--- src/rtl/pipe_ctrl.sv ---
// -----------------------------------------------------------------------------
// pipe_ctrl -- pipeline hazard / exception controller
//
// Decides, every cycle, which pipeline registers hold (stall) and which are
// replaced by bubbles (flush), and whether fetch is redirected.
// Event priority in RUN: exception > interrupt > return-from-exception >
// taken branch / load hazard (the last two may combine). After a redirect
// caused by an exception, interrupt or return, the block spends one non-busy
// cycle in RECOVER, in which every event input is ignored.
//
// Ports
//   clk, reset                 clock, synchronous active-high reset
//   if_busy, mem_busy          bus access outstanding -> freeze everything
//   ld_hazard                  load-use hazard between ID and EX
//   br_taken, br_addr          taken branch resolved in ID and its target
//   mem_en, mem_pc             MEM stage valid flag and PC
//   mem_exp_code               MEM exception code (0 none, 1 = interrupt)
//   mem_exrt                   MEM instruction is return-from-exception
//   mem_int_en_wr/_val         MEM instruction writes interrupt enable
//   irq                        asynchronous external interrupt level
//   *_stall, *_flush           pipeline register hold / bubble controls
//   new_pc, new_pc_vld         combinational fetch redirect
//   epc, exp_cause, int_en     saved exception state (registered)
// -----------------------------------------------------------------------------
module pipe_ctrl #(
  parameter int                ADDR_W  = 30,
  parameter logic [ADDR_W-1:0] EXP_VEC = ADDR_W'(30'h0000_0100)
) (
  input  logic              clk,
  input  logic              reset,
  input  logic              if_busy,
  input  logic              mem_busy,
  input  logic              ld_hazard,
  input  logic              br_taken,
  input  logic [ADDR_W-1:0] br_addr,
  input  logic              mem_en,
  input  logic [ADDR_W-1:0] mem_pc,
  input  logic [2:0]        mem_exp_code,
  input  logic              mem_exrt,
  input  logic              mem_int_en_wr,
  input  logic              mem_int_en_val,
  input  logic              irq,
  output logic              if_stall,
  output logic              id_stall,
  output logic              ex_stall,
  output logic              mem_stall,
  output logic              if_flush,
  output logic              id_flush,
  output logic              ex_flush,
  output logic              mem_flush,
  output logic [ADDR_W-1:0] new_pc,
  output logic              new_pc_vld,
  output logic [ADDR_W-1:0] epc,
  output logic [2:0]        exp_cause,
  output logic              int_en
);

  typedef enum logic [0:0] {
    ST_RUN     = 1'b0,
    ST_RECOVER = 1'b1
  } state_e;

  state_e            r_state;
  state_e            w_state_nxt;
  logic              r_irq_meta;
  logic              r_irq_s;
  logic [ADDR_W-1:0] r_epc;
  logic [2:0]        r_exp_cause;
  logic              r_int_en;

  logic w_busy;
  logic w_exc;
  logic w_int;
  logic w_ret;
  logic w_trap;
  logic w_commit;

  assign w_busy   = if_busy | mem_busy;
  assign w_exc    = mem_en & (mem_exp_code != 3'd0);
  assign w_int    = mem_en & r_irq_s & r_int_en;
  assign w_ret    = mem_en & mem_exrt;
  assign w_trap   = w_exc | w_int;
  // Architectural state may only move in a non-busy RUN cycle.
  assign w_commit = (r_state == ST_RUN) & ~w_busy;

  assign epc       = r_epc;
  assign exp_cause = r_exp_cause;
  assign int_en    = r_int_en;

  // Two-flop irq synchronizer; keeps sampling even while the pipe is busy.
  always_ff @(posedge clk) begin
    if (reset) begin
      r_irq_meta <= 1'b0;
      r_irq_s    <= 1'b0;
    end else begin
      r_irq_meta <= irq;
      r_irq_s    <= r_irq_meta;
    end
  end

  // State register.
  always_ff @(posedge clk) begin
    if (reset) begin
      r_state <= ST_RUN;
    end else begin
      r_state <= w_state_nxt;
    end
  end

  // Next-state logic: RECOVER is entered on any redirecting trap/return and
  // is left after exactly one non-busy cycle.
  always_comb begin
    w_state_nxt = r_state;
    case (r_state)
      ST_RUN: begin
        if (~w_busy && (w_trap || w_ret)) begin
          w_state_nxt = ST_RECOVER;
        end else begin
          w_state_nxt = ST_RUN;
        end
      end
      ST_RECOVER: begin
        if (w_busy) begin
          w_state_nxt = ST_RECOVER;
        end else begin
          w_state_nxt = ST_RUN;
        end
      end
      default: w_state_nxt = ST_RUN;
    endcase
  end

  // Saved exception state and interrupt enable.
  always_ff @(posedge clk) begin
    if (reset) begin
      r_epc       <= {ADDR_W{1'b0}};
      r_exp_cause <= 3'd0;
      r_int_en    <= 1'b0;
    end else if (w_commit) begin
      if (w_exc) begin
        r_epc       <= mem_pc;
        r_exp_cause <= mem_exp_code;
        r_int_en    <= 1'b0;
      end else if (w_int) begin
        r_epc       <= mem_pc;
        r_exp_cause <= 3'd1;
        r_int_en    <= 1'b0;
      end else if (w_ret) begin
        r_int_en <= 1'b1;
      end else if (mem_en && mem_int_en_wr) begin
        r_int_en <= mem_int_en_val;
      end else begin
        r_int_en <= r_int_en;
      end
    end else begin
      r_epc       <= r_epc;
      r_exp_cause <= r_exp_cause;
      r_int_en    <= r_int_en;
    end
  end

  // Output decode: stall/flush controls and the combinational redirect.
  always_comb begin
    if_stall   = 1'b0;
    id_stall   = 1'b0;
    ex_stall   = 1'b0;
    mem_stall  = 1'b0;
    if_flush   = 1'b0;
    id_flush   = 1'b0;
    ex_flush   = 1'b0;
    mem_flush  = 1'b0;
    new_pc     = {ADDR_W{1'b0}};
    new_pc_vld = 1'b0;
    if (reset) begin
      new_pc_vld = 1'b0;
    end else if (w_busy) begin
      // A bus access is outstanding: freeze the whole pipe, defer events.
      if_stall  = 1'b1;
      id_stall  = 1'b1;
      ex_stall  = 1'b1;
      mem_stall = 1'b1;
    end else if (r_state == ST_RUN) begin
      if (w_trap || w_ret) begin
        if_flush   = 1'b1;
        id_flush   = 1'b1;
        ex_flush   = 1'b1;
        mem_flush  = 1'b1;
        new_pc_vld = 1'b1;
        if (w_trap) begin
          new_pc = EXP_VEC;
        end else begin
          new_pc = r_epc;
        end
      end else begin
        if (br_taken) begin
          if_flush   = 1'b1;
          new_pc     = br_addr;
          new_pc_vld = 1'b1;
        end else begin
          new_pc_vld = 1'b0;
        end
        // Hold the consumer in ID and push a bubble into EX.
        if (ld_hazard) begin
          if_stall = 1'b1;
          id_flush = 1'b1;
        end else begin
          id_flush = 1'b0;
        end
      end
    end else begin
      // RECOVER: one quiet cycle while the redirected fetch gets going.
      new_pc_vld = 1'b0;
    end
  end

endmodule

--- config.mk ---
export PLATFORM = asap7
export DESIGN_NAME = pipe_ctrl
export DESIGN_NICKNAME = d
export VERILOG_FILES = /design/src/rtl/pipe_ctrl.sv
export SDC_FILE = /design/constraint.sdc
export NUM_CORES = 1
export LEC_CHECK = 0
export BUFFER_PORTS_ARGS = -buffer_cell BUFx3_ASAP7_75t_R
export CORE_UTILIZATION = 45
export CORNER = BC
export DETAILED_ROUTE_END_ITERATION = 6
export PLACE_DENSITY = 0.82
export SLEW_MARGIN = 10
export SYNTH_ARGS = -nofsm -noshare
export SYNTH_HDL_FRONTEND = slang
export SYNTH_SLANG_ARGS = --single-unit
--- constraint.sdc ---
# times in ps, capacitances in fF
create_clock -name clk -period 190 [get_ports clk]
set_clock_uncertainty 5 [all_clocks]
set_input_delay 28.5 -clock clk [delete_from_list [all_inputs] [get_ports clk]]
set_output_delay 28.5 -clock clk [all_outputs]
set_load 2 [all_outputs]
# Word-level counts from Yosys, hierarchy flattened
# Index checks and enable logic that the tools add are counted.
[totals]
register_bits = 37
input_bits = 74
out_inout_bits = 73
word_cells = 59
[classes]
n_mux = 36
n_bitwise = 9
reduce_logical = 8
[op_table]
columns = ["cell", "n"]
rows = [
  ["$mux 30", 8],
  ["$mux 1", 25],
  ["$mux 3", 2],
  ["$and 1x1->1", 5],
  ["$reduce_and 2->1", 2],
  ["$reduce_bool 4->1", 1],
  ["$reduce_bool 3->1", 1],
  ["$logic_and 1x1->1", 2],
  ["$not 1->1", 2],
  ["$or 1x1->1", 2],
  ["$pmux 1 s2", 1],
  ["$reduce_bool 2->1", 1],
  ["$logic_or 1x1->1", 1],
]

# Longest topological paths before layout
# Gate-level depths: netlist of run 1.
[logic_depth]
depth_word = 8
ltp_mapped = 6
depth_no_buf = 4

# Worst setup path before layout of run 1
# No wires, ideal clock.
[synth_timing]
kind = "reg2out"
start = "register r_int_en, in the netlist int_en"
end = "output new_pc_vld"
arrival_time_ps = 157.1
t_required_ps = 156.5
setup_slack_ps = -0.6
stages_incl_launch_ff = 7
n_path_buf = 2
cell_sequence = "DFFHQNx1 > NOR2x1 > OA21x2 > BUFx6f > AO21x1 > OA21x2 > BUFx2"
[synth_between]
elab_chain_len = 7
[synth_rtl]
columns = ["element", "line", "rtl"]
rows = [
  ["start, declared", "69", "logic r_int_en;"],
  ["start signal, assigned", "151", "r_int_en <= mem_int_en_val;"],
  ["start signal, assigned", "153", "r_int_en <= r_int_en;"],
  ["start signal, assigned", "158", "r_int_en <= r_int_en;"],
  ["$and 1x1->1", "80", "assign w_int = mem_en & r_irq_s & r_int_en;"],
  ["$or 1x1->1", "82", "assign w_trap = w_exc | w_int;"],
  ["$logic_or 1x1->1", "183", "if (w_trap || w_ret) begin"],
  ["$mux 1 (4 in a row)", "--", ""],
  ["end, declared", "52", "output logic new_pc_vld,"],
]
# No other way between the ends.

# Worst setup path in the final report of run 1
[layout_timing]
start = "register r_int_en, in the netlist int_en"
end = "output new_pc[28]"
[layout_between]
elab_chain_len = 7
word_cells_on_any_way = 8
classes_between = "mux (5); bitwise (2); reduce/logical (1)"
[layout_rtl]
columns = ["element", "line", "rtl"]
rows = [
  ["$and 1x1->1 (*)", "80", ""],
  ["$or 1x1->1 (*)", "82", ""],
  ["$mux 30 / $logic_or 1x1->1 (equally long branches)", "189, 183", ""],
  ["$mux 30 (*)", "183", ""],
  ["$mux 30 (*)", "182", "end else if (r_state == ST_RUN) begin"],
  ["$mux 30 (*)", "176", "end else if (w_busy) begin"],
  ["$mux 30 (*)", "174", "if (reset) begin"],
  ["end, declared", "51", "output logic [ADDR_W-1:0] new_pc,"],
]
# Mark *: on every way between the ends. The rest lies on a longest branch, timed or not.

==> results.py, run 1 <==
metrics = {
    "power": {
        "static_power_due_to_leakage_uw": 0.03442,
        "ir_worst_vdd_uv": 3714,
        "power_density_nw_per_um2": 14630,
        "fin_total_pwr_uw": 690.2,
    },
    "timing": {
        "max_freq_ghz": 4.284,
        "grt_setup_unrepaired": "true",
        "worst_slack_ps": -43.42,
        "final-max-slew-violation-count": 0,
        "final_min_period_over_clock_period": 1.229,
        "setup-violations-final": 36,
        "timing_worst_slew_pin_value_ps": 55.31,
        "number_of_endpoints_with_negative_hold_slack_in_the_final_report": 0,
        "slew_headroom": 0.8272,
        "post-route-min-period_ps": 233.4,
    },
    "grt": {
        "grt.total_usage": 0.1019,
        "grt_pass1_vias": 2850,
        "grt_first_pass_wirelength_um": 1320,
        "gr-max-usage-layer": "M2",
        "overflow": 0,
        "m4_usage": 0.04866,
        "largest_net_degree_at_the_start_of_global_routing": 36,
        "grt_use_m3": 0.1926,
        "m2_usage": 0.2080,
    },
    "placement": {
        "numPortBuffers": 146,
        "detailed_place.area_um2": 43.80,
        "globalplace.congestion": 0.5297,
        "place.detailed.instances": 433,
        "hpwl_dp_um": 664.1,
    },
    "job": {
        "cap_viol_max_count": 0,
    },
    "critical_path": {
        "critPathKind": "flop to output pin",
        "end_kind": "output pin",
        "worst_ep_arrival_time_ps": 200,
        "critPathMaxFanout": 8,
        "ff2ff_setup_slack_ps": 6,
        "crit_path_start_kind": "flop",
        "worstPathRequired_ps": 157,
    },
    "floorplanning": {
        "fp-row-count": 29,
        "start_util": 0.4710,
        "die_area_um2": 102.4,
        "die_h_um": 10.12,
        "num_io_pins": 147,
        "dieWidth_um": 10.12,
        "core_region_area_um2": 63.00,
    },
    "outcome": {
        "outcome": "complete, but fails checks",
        "failed_checks": "negative setup slack",
    },
    "layout": {
        "final_cell_area_um2": 47.17,
        "layout.nets": 481,
        "area_delta_synth_final_pct": 58.97,
        "antenna-diode-count": 0,
        "layout-drive-gt1-share": 0.6373,
        "finalNonFillerCells": 466,
    },
    "routing": {
        "num_vias": 3062,
        "drtAntennaViolNets": 0,
        "detailedRoute.firstIterationViolations": 75,
        "route.detailed.wl_per_inst_um": 1.940,
        "detail_route.first_pass.iterations": 3,
        "avgViaCountPerCell": 6.571,
        "detail_route.drc_violations": 0,
        "drt_wl_total_um": 904,
    },
    "synthesis": {
        "synth.lib_cells_used.distinct": 32,
        "postSynthNetCount": 308,
        "synth_commonest_cells": "INVx1_ASAP7_75t_R, DFFHQNx1_ASAP7_75t_R, AO21x1_ASAP7_75t_R",
        "synthTopCellsByArea": "DFFHQNx1_ASAP7_75t_R, OA211x2_ASAP7_75t_R, AO21x1_ASAP7_75t_R, AO32x1_ASAP7_75t_R, INVx1_ASAP7_75t_R",
        "yosys_warnings": 1,
        "yosys_most_used_dff": "DFFHQNx1_ASAP7_75t_R",
        "postSynthAreaPerCell_um2": 0.1268,
        "synth_largest_type_area_fraction": 0.3636,
        "synth.ff_latch_count": 37,
        "mappedNetlistArea_um2": 29.67,
        "ys_seq_area_frac": 0.3636,
        "yosys.cell_count.top_type": "INVx1_ASAP7_75t_R",
        "asyncSetResetFlopFracSynth": 0,
        "netlist.top_cell.by_area": "DFFHQNx1_ASAP7_75t_R",
        "syn-instance-count": 234,
    },
    "clocking": {
        "buffer_depth_of_the_longest_clock_path": 2,
        "clkLatencyLatePin_ps": 38,
        "cts_h_tree_depth": 2,
        "cts_inserted_buffers": 5,
        "cts-root-buf": "BUFx2_ASAP7_75t_R",
        "clkSlewWorstSetupHoldPaths_ps": 26,
        "tritoncts": "done",
        "clock_sinks": 37,
    },
    "worst_hold_path": {
        "hp-class": "input port to flop",
    },
}
## path summary, 6_finish.rpt
check | cells past startpoint | end | startpoint
worst max-delay path | 6 | new_pc[28] | int_en
worst min-delay path | 2 | epc[11] | mem_pc[11]
worst max register to register | 7 | epc[7] | int_en
worst min register to register | 1 | r_irq_s | r_irq_meta
## layout make-up
| type | count | area [µm²] |
|---|---|---|
| Tap cell | 58 | 1.691 |
| Clock inverter | 1 | 0.07290 |
| Inverter | 39 | 1.764 |
| Sequential cell | 37 | 10.79 |
| Clock buffer | 7 | 0.5540 |
| Multi-Input combinational cell | 132 | 14.65 |
| Timing Repair Buffer | 192 | 17.64 |
| Fill cell | 325 | 15.83 |
## routing by layer
layer  vias to the layer above  wire [µm]  part of all wire
M2                        1537        310              0.34
M7                           -          0                 0
M5                           0         75             0.083
M6                           0          0                 0
M4                          88        108              0.12
M3                         234        410              0.45
M1                        1203          -                 -
## sequential cells by signal (all words and copies together) (netlist names)
signal,flops
r_irq_meta,1
exp_cause,3
int_en,1
r_irq_s,1
epc,30
r_state,1
## per-stage QoR
step | util | setup TNS (ps) | setup slack, ps | hold slack [ps]
3_3_place_gp | 0.6952 | -74.30 | -5.721 | 28.18
4_1_cts | 0.7197 | -1318 | -42.57 | 0.8838
2_1_floorplan | - | -4.347 | -0.3953 | 25.65
3_5_place_dp | 0.6952 | -112.3 | -8.373 | 28.30
5_1_grt | 0.7487 | -1519 | -47.99 | 0.1091
6_report | 0.7487 | -1328 | -43.42 | 1.922
## layout by cell type (no fill, tap or decap), types with 7 or more instances in the layout
cell type / n
BUFx3_ASAP7_75t_R: 164
INVx1_ASAP7_75t_R: 38
DFFHQNx1_ASAP7_75t_R: 37
AO21x1_ASAP7_75t_R: 34
OA211x2_ASAP7_75t_R: 31
BUFx2_ASAP7_75t_R: 19
AO32x1_ASAP7_75t_R: 18
AO32x2_ASAP7_75t_R: 11
BUFx6f_ASAP7_75t_R: 11
NOR2x1_ASAP7_75t_R: 7
## where the power goes
part	total (µW)	leakage, µW	internal [µW]	switching (µW)
Clock	159	0.000397	57.8	101
Sequential	317	0.00605	312	5.23
Combinational	214	0.0280	126	88.4
## logic make-up (layout without fill, tap and decap cells)
kind of cell / count (synthesis) / count (layout) / share of synthesized area
compound gates: 102 / 102 / 0.3794
buf+inv: 65 / 239 / 0.1484
flops: 37 / 37 / 0.3636
simple gates: 30 / 30 / 0.1086
## repair_timing
item	in CTS	in global routing
setup buffers	4	3
gates resized for setup	10	9
cloned	2	3
pin swaps	10	8
setup endpoints to repair	36	60
hold endpoints to repair	1	12
hold buffers	1	12
## worst max-delay path: stages (launching register included)
cell	delay, ps
DFFHQNx1_ASAP7_75t_R	45
OR2x2_ASAP7_75t_R	21
AO31x2_ASAP7_75t_R	16
AND3x4_ASAP7_75t_R	20
BUFx6f_ASAP7_75t_R	15
AO32x2_ASAP7_75t_R	27
BUFx3_ASAP7_75t_R	14
No activity file was read; power rests on OpenSTA's default activity.
==> run 2: changes to the inputs <==
--- a/constraint.sdc
+++ b/constraint.sdc
@@ -5,2 +5,2 @@
 set_output_delay 28.5 -clock clk [all_outputs]
-set_load 2 [all_outputs]
+set_load 1 [all_outputs]
==> run 2 against run 1 <==
Compared with the run above: the flow still finishes with violations (negative setup slack); utilization up 1.1 points; final cell count up 1.5%; cell area up 1.4%; fmax up 0.36%; power about the same; critical path depth unchanged; register-to-register slack worse by 33 ps; via count up 5.5%; critical path type unchanged; largest cell class unchanged.
==> results.py, run 2 (same netlist as run 1, synthesis figures left out) <==
metrics = {
    "timing": {
        "setup_tns_ps": -2075,
        "max_freq_ghz": 4.300,
        "setup-violations-final": 69,
        "grt_setup_unrepaired": "true",
        "post-route-min-period_ps": 232.6,
        "worst_slack_ps": -42.58,
        "final_min_period_over_clock_period": 1.224,
        "hold_slack_ps": 1.320,
        "number_of_endpoints_with_negative_hold_slack_in_the_final_report": 0,
        "timing_worst_slew_pin_value_ps": 67.71,
        "slew_headroom": 0.7884,
        "final-max-slew-violation-count": 0,
    },
    "critical_path": {
        "worst_ep_arrival_time_ps": 199,
        "critical_path.cell_chain": "OR2x2 > AO31x2 > AND3x4 > BUFx6f > AO32x2 > BUFx3",
        "end_kind": "output pin",
        "slowest_stage": "DFFHQNx1_ASAP7_75t_R",
        "critPathKind": "flop to output pin",
        "crit_path_start_kind": "flop",
        "critical_path.startpoint": "int_en",
        "worstPathRequired_ps": 157,
        "r2r-start": "int_en",
        "critPathMaxFanout": 8,
        "critical_path.max_stage_delay_ps": 46,
    },
    "grt": {
        "largest_net_degree_at_the_start_of_global_routing": 36,
        "grt_pass1_vias": 2951,
        "grt.total_usage": 0.1073,
        "grt_first_pass_wirelength_um": 1389,
        "overflow": 0,
    },
    "worst_hold_path": {
        "hp-class": "input port to flop",
        "holdCritStartpoint": "mem_pc[20]",
    },
    "clocking": {
        "tritoncts": "done",
        "cts_inserted_buffers": 5,
        "cts_h_tree_depth": 2,
        "cts-root-buf": "BUFx2_ASAP7_75t_R",
        "clkLatencyLatePin_ps": 39,
        "clkSlewWorstSetupHoldPaths_ps": 26,
        "clock_sinks": 37,
        "buffer_depth_of_the_longest_clock_path": 2,
    },
    "layout": {
        "multi_input_area_um2": 15.09,
        "antenna-diode-count": 0,
        "layout-drive-gt1-share": 0.6434,
        "area_delta_synth_final_pct": 61.23,
        "area_taken_by_flip_flops_and_latches_um2": 10.79,
        "layout_common_cells": "BUFx3_ASAP7_75t_R, INVx1_ASAP7_75t_R, DFFHQNx1_ASAP7_75t_R",
        "largest_register_ff_count": 30,
        "fillers": 342,
        "layout.nets": 488,
        "leading_cell_type_in_the_layout_fill_and_taps_excluded": "BUFx3_ASAP7_75t_R",
    },
    "routing": {
        "avgViaCountPerCell": 6.827,
        "detailedRoute.firstIterationViolations": 83,
        "num_vias": 3229,
        "detail_route.drc_violations": 0,
        "drt_wl_total_um": 955,
        "drtAntennaViolNets": 0,
        "route.detailed.wl_per_inst_um": 2.019,
        "detail_route.first_pass.iterations": 2,
    },
    "job": {
        "cap_viol_max_count": 0,
    },
    "floorplanning": {
        "num_io_pins": 147,
        "core_region_area_um2": 63.00,
        "fp-row-count": 29,
        "dieWidth_um": 10.12,
        "die_area_um2": 102.4,
        "start_util": 0.4710,
        "die_h_um": 10.12,
    },
    "power": {
        "power.share.switching": 0.2799,
        "cellInternalPower_uw": 496.9,
        "ir_worst_vdd_uv": 3832,
        "fin_total_pwr_uw": 690.1,
        "power_density_nw_per_um2": 14430,
        "total_switching_power_uw": 193.2,
        "static_power_due_to_leakage_uw": 0.03501,
        "power.share.sequential": 0.459,
        "power.share.combinational": 0.308,
        "power_frac_clock": 0.233,
    },
    "outcome": {
        "outcome": "complete, but fails checks",
        "failed_checks": "negative setup slack",
    },
    "placement": {
        "hpwl_dp_um": 673.4,
        "globalplace.congestion": 0.5502,
        "preCtsSetupSlack_ps": -6.760,
        "numPortBuffers": 146,
    },
}
[run 2: cell types whose count changed in the layout (fill, tap and decap cells not counted)]
cell / previous run / this run
BUFx3_ASAP7_75t_R: 164 / 163
BUFx12f_ASAP7_75t_R: 2 / 0
BUFx4_ASAP7_75t_R: 1 / 0
BUFx2_ASAP7_75t_R: 19 / 22
BUFx6f_ASAP7_75t_R: 11 / 16
NOR2x2_ASAP7_75t_R: 1 / 4
[run 2: power groups by stage]
stage          clock [µW]  sequential, µW  combinational (µW)
4_1_cts               161             317                 196
3_5_place_dp            0             329                 186
5_1_grt               168             318                 220
6_report              161             317                 212
3_3_place_gp            0             328                 185
2_1_floorplan           0             328                 102
[run 2: worst max-delay path, delay by kind of cell (launching register included)]
kind                   cells  cell delay [ps]
AOI/OAI and AO/OA          2               42
buffers and inverters      2               28
DFF                        1               46
and+or+nand+nor            2               42
[run 2: timing repair]
item | in CTS | in global routing
hold buffers | 1 | 15
pin swaps | 27 | 4
endpoints found under the setup margin | 36 | 68
setup buffers | 2 | 5
gates resized for setup | 14 | 15
endpoints found under the hold margin | 1 | 15
gates cloned | 5 | 4
[run 2: path summary, 6_finish.rpt]
check / to / slack (ps) / cells after the start
worst max-delay path: new_pc[23] / -43 / 6
worst min-delay path: epc[20] / 1 / 2
worst max register to register: epc[7] / -27 / 9
worst min register to register: r_irq_s / 29 / 1
[run 2: cell type report]
class	count	share of cell area
clock buffers	7	0.01158
flip-flops and latches	37	0.2255
inverters	39	0.03688
clock inverters	1	0.001524
well taps	58	0.03536
repair buffers	196	0.3737
multi-input cells	135	0.3155
[run 2: per-stage QoR]
| stage | utilization | area, µm² | std cells |
|---|---|---|---|
| 2_1_floorplan | - | 29.67 | 234 |
| 3_3_place_gp | 0.6924 | 43.62 | 433 |
| 3_5_place_dp | 0.6924 | 43.62 | 433 |
| 4_1_cts | 0.7225 | 45.52 | 449 |
| 5_1_grt | 0.7593 | 47.84 | 473 |
| 6_report | 0.7593 | 47.84 | 473 |
[run 2: layer usage]
| layer | wire length (µm) | GRT usage | up-vias |
|---|---|---|---|
| M2 | 316 | 0.2205 | 1640 |
| M5 | 82 | 0.05875 | 0 |
| M1 | - | - | 1220 |
| M4 | 107 | 0.04298 | 95 |
| M6 | 0 | 0 | 0 |
| M3 | 448 | 0.2047 | 274 |
| M7 | 0 | 0 | - |
==> run 3: changes to the inputs <==
Settings changed: PLACE_DENSITY 0.82 to 0.93.
==> run 3 against run 2 <==
Compared with the run above: the run still ends with negative setup slack unresolved; clock power about the same; final cell count rose by 3.0%; power is 1.5% higher; non-clock buffer count up 17; register-to-register slack better by 7 ps; wire length rose by 2.9%; worst hold slack improved by 0.43 ps; critical path type unchanged; largest power group unchanged.
==> results.py, run 3 (same netlist as run 1, synthesis figures left out) <==
metrics = {
    "outcome": {
        "outcome": "complete, but fails checks",
        "failed_checks": "negative setup slack",
    },
    "layout": {
        "layout.nets": 502,
        "area_taken_by_flip_flops_and_latches_um2": 10.79,
        "leading_cell_type_in_the_layout_fill_and_taps_excluded": "BUFx3_ASAP7_75t_R",
        "layout_common_cells": "BUFx3_ASAP7_75t_R, INVx1_ASAP7_75t_R, DFFHQNx1_ASAP7_75t_R",
        "fillers": 323,
        "multi_input_area_um2": 14.64,
        "area_delta_synth_final_pct": 66.49,
        "layout-drive-gt1-share": 0.6550,
        "finalCoreUtilization": 0.7841,
        "largest_register_ff_count": 30,
        "antenna-diode-count": 0,
    },
    "critical_path": {
        "critPathMaxFanout": 6,
        "critical_path.max_stage_delay_ps": 42,
        "worst_ep_arrival_time_ps": 203,
        "critPathKind": "flop to output pin",
        "slowest_stage": "DFFHQNx1_ASAP7_75t_R",
        "worstPathRequired_ps": 157,
        "timing.critical_path.mode_cell": "BUFx3_ASAP7_75t_R",
        "end_kind": "output pin",
        "crit_path_start_kind": "flop",
        "critical_path.cell_chain": "BUFx3 > NOR2x2 > OA21x2 > NOR2x2 > BUFx3 > AO32x1 > BUFx3",
    },
    "clocking": {
        "cts-root-buf": "BUFx2_ASAP7_75t_R",
        "clkLatencyLatePin_ps": 39,
        "buffer_depth_of_the_longest_clock_path": 2,
        "clkSlewWorstSetupHoldPaths_ps": 25,
        "clock_sinks": 37,
        "tritoncts": "done",
        "cts_inserted_buffers": 5,
        "cts_h_tree_depth": 2,
    },
    "floorplanning": {
        "die_area_um2": 102.4,
        "num_io_pins": 147,
        "start_util": 0.4710,
        "fp-row-count": 29,
        "core_region_area_um2": 63.00,
        "die_h_um": 10.12,
        "dieWidth_um": 10.12,
    },
    "timing": {
        "number_of_endpoints_with_negative_hold_slack_in_the_final_report": 0,
        "post-route-min-period_ps": 236.1,
        "timing_worst_slew_pin_value_ps": 53.38,
        "worst_slack_ps": -46.07,
        "setup-violations-final": 65,
        "final_min_period_over_clock_period": 1.242,
        "grt_setup_unrepaired": "true",
        "final-max-slew-violation-count": 0,
        "max_freq_ghz": 4.236,
        "hold_slack_ps": 1.748,
        "setup_tns_ps": -1937,
        "slew_headroom": 0.8332,
    },
    "grt": {
        "grt.total_usage": 0.1071,
        "overflow": 0,
        "grt_first_pass_wirelength_um": 1394,
        "largest_net_degree_at_the_start_of_global_routing": 36,
        "grt_pass1_vias": 3074,
    },
    "power": {
        "power_density_nw_per_um2": 14180,
        "ir_worst_vdd_uv": 3804,
        "static_power_due_to_leakage_uw": 0.03661,
    },
    "routing": {
        "detailedRoute.firstIterationViolations": 102,
        "route.detailed.wl_per_inst_um": 2.018,
        "detail_route.drc_violations": 0,
        "num_vias": 3284,
        "detail_route.first_pass.iterations": 4,
        "drtAntennaViolNets": 0,
        "drt_wl_total_um": 983,
        "avgViaCountPerCell": 6.743,
    },
    "worst_hold_path": {
        "hp-class": "input port to flop",
    },
    "job": {
        "cap_viol_max_count": 0,
    },
    "placement": {
        "globalplace.congestion": 0.5413,
        "hpwl_dp_um": 676.1,
        "numPortBuffers": 146,
    },
}
==> run 3: what timing repair did <==
item	in CTS	in global routing
pin swaps	5	21
endpoints found under the setup margin	36	68
gates cloned	3	7
hold buffers	1	22
resized for setup	7	27
setup buffers	4	9
hold endpoints to repair	1	22
==> run 3: final timing paths <==
kind,from,endpoint,slack [ps],depth (start not counted)
worst max register to register,int_en,epc[21],-20,10
worst min register to register,r_irq_meta,r_irq_s,29,1
worst max-delay path,int_en,new_pc[14],-46,7
worst min-delay path,mem_pc[11],epc[11],2,2
==> run 3: critical path, delay by kind of cell, from the launching register on <==
family / cells / cell delay, ps
buffers and inverters: 3 / 52
DFF: 1 / 42
AOI/OAI and AO/OA: 2 / 45
and+or+nand+nor: 2 / 23
==> run 3: stage by stage <==
stage / total power [µW] / cells / cell area, µm² / setup slack (ps)
3_3_place_gp: 514.2 / 434 / 43.83 / 0.03504
3_5_place_dp: 516.6 / 434 / 43.83 / -3.043
2_1_floorplan: 430.4 / 234 / 29.67 / 2.435
6_report: 700.5 / 487 / 49.40 / -46.07
4_1_cts: 671.9 / 450 / 45.55 / -44.78
5_1_grt: 717.9 / 487 / 49.40 / -52.99
==> run 3: cell type report <==
| type | instances | share of cell area |
|---|---|---|
| repair buffers | 213 | 0.4026 |
| multi-input cells | 132 | 0.2963 |
| flip-flops and latches | 37 | 0.2184 |
| inverters | 39 | 0.03571 |
| well taps | 58 | 0.03424 |
| clock buffers | 7 | 0.01122 |
| clock inverters | 1 | 0.001476 |
==> run 3: power by group <==
part	switching [µW]	leakage, µW	internal, µW
Clock	101	0.000397	57.7
Combinational	87.1	0.0302	138
Sequential	5.14	0.00605	312
==> run 3: metal layers <==
| layer | global-route usage | wire (µm) | vias up |
|---|---|---|---|
| M4 | 0.05231 | 134 | 87 |
| M3 | 0.2150 | 463 | 297 |
| M5 | 0.05537 | 73 | 0 |
| M6 | 0 | 0 | 0 |
| M2 | 0.2019 | 311 | 1655 |
| M1 | - | - | 1245 |
| M7 | 0 | 0 | - |
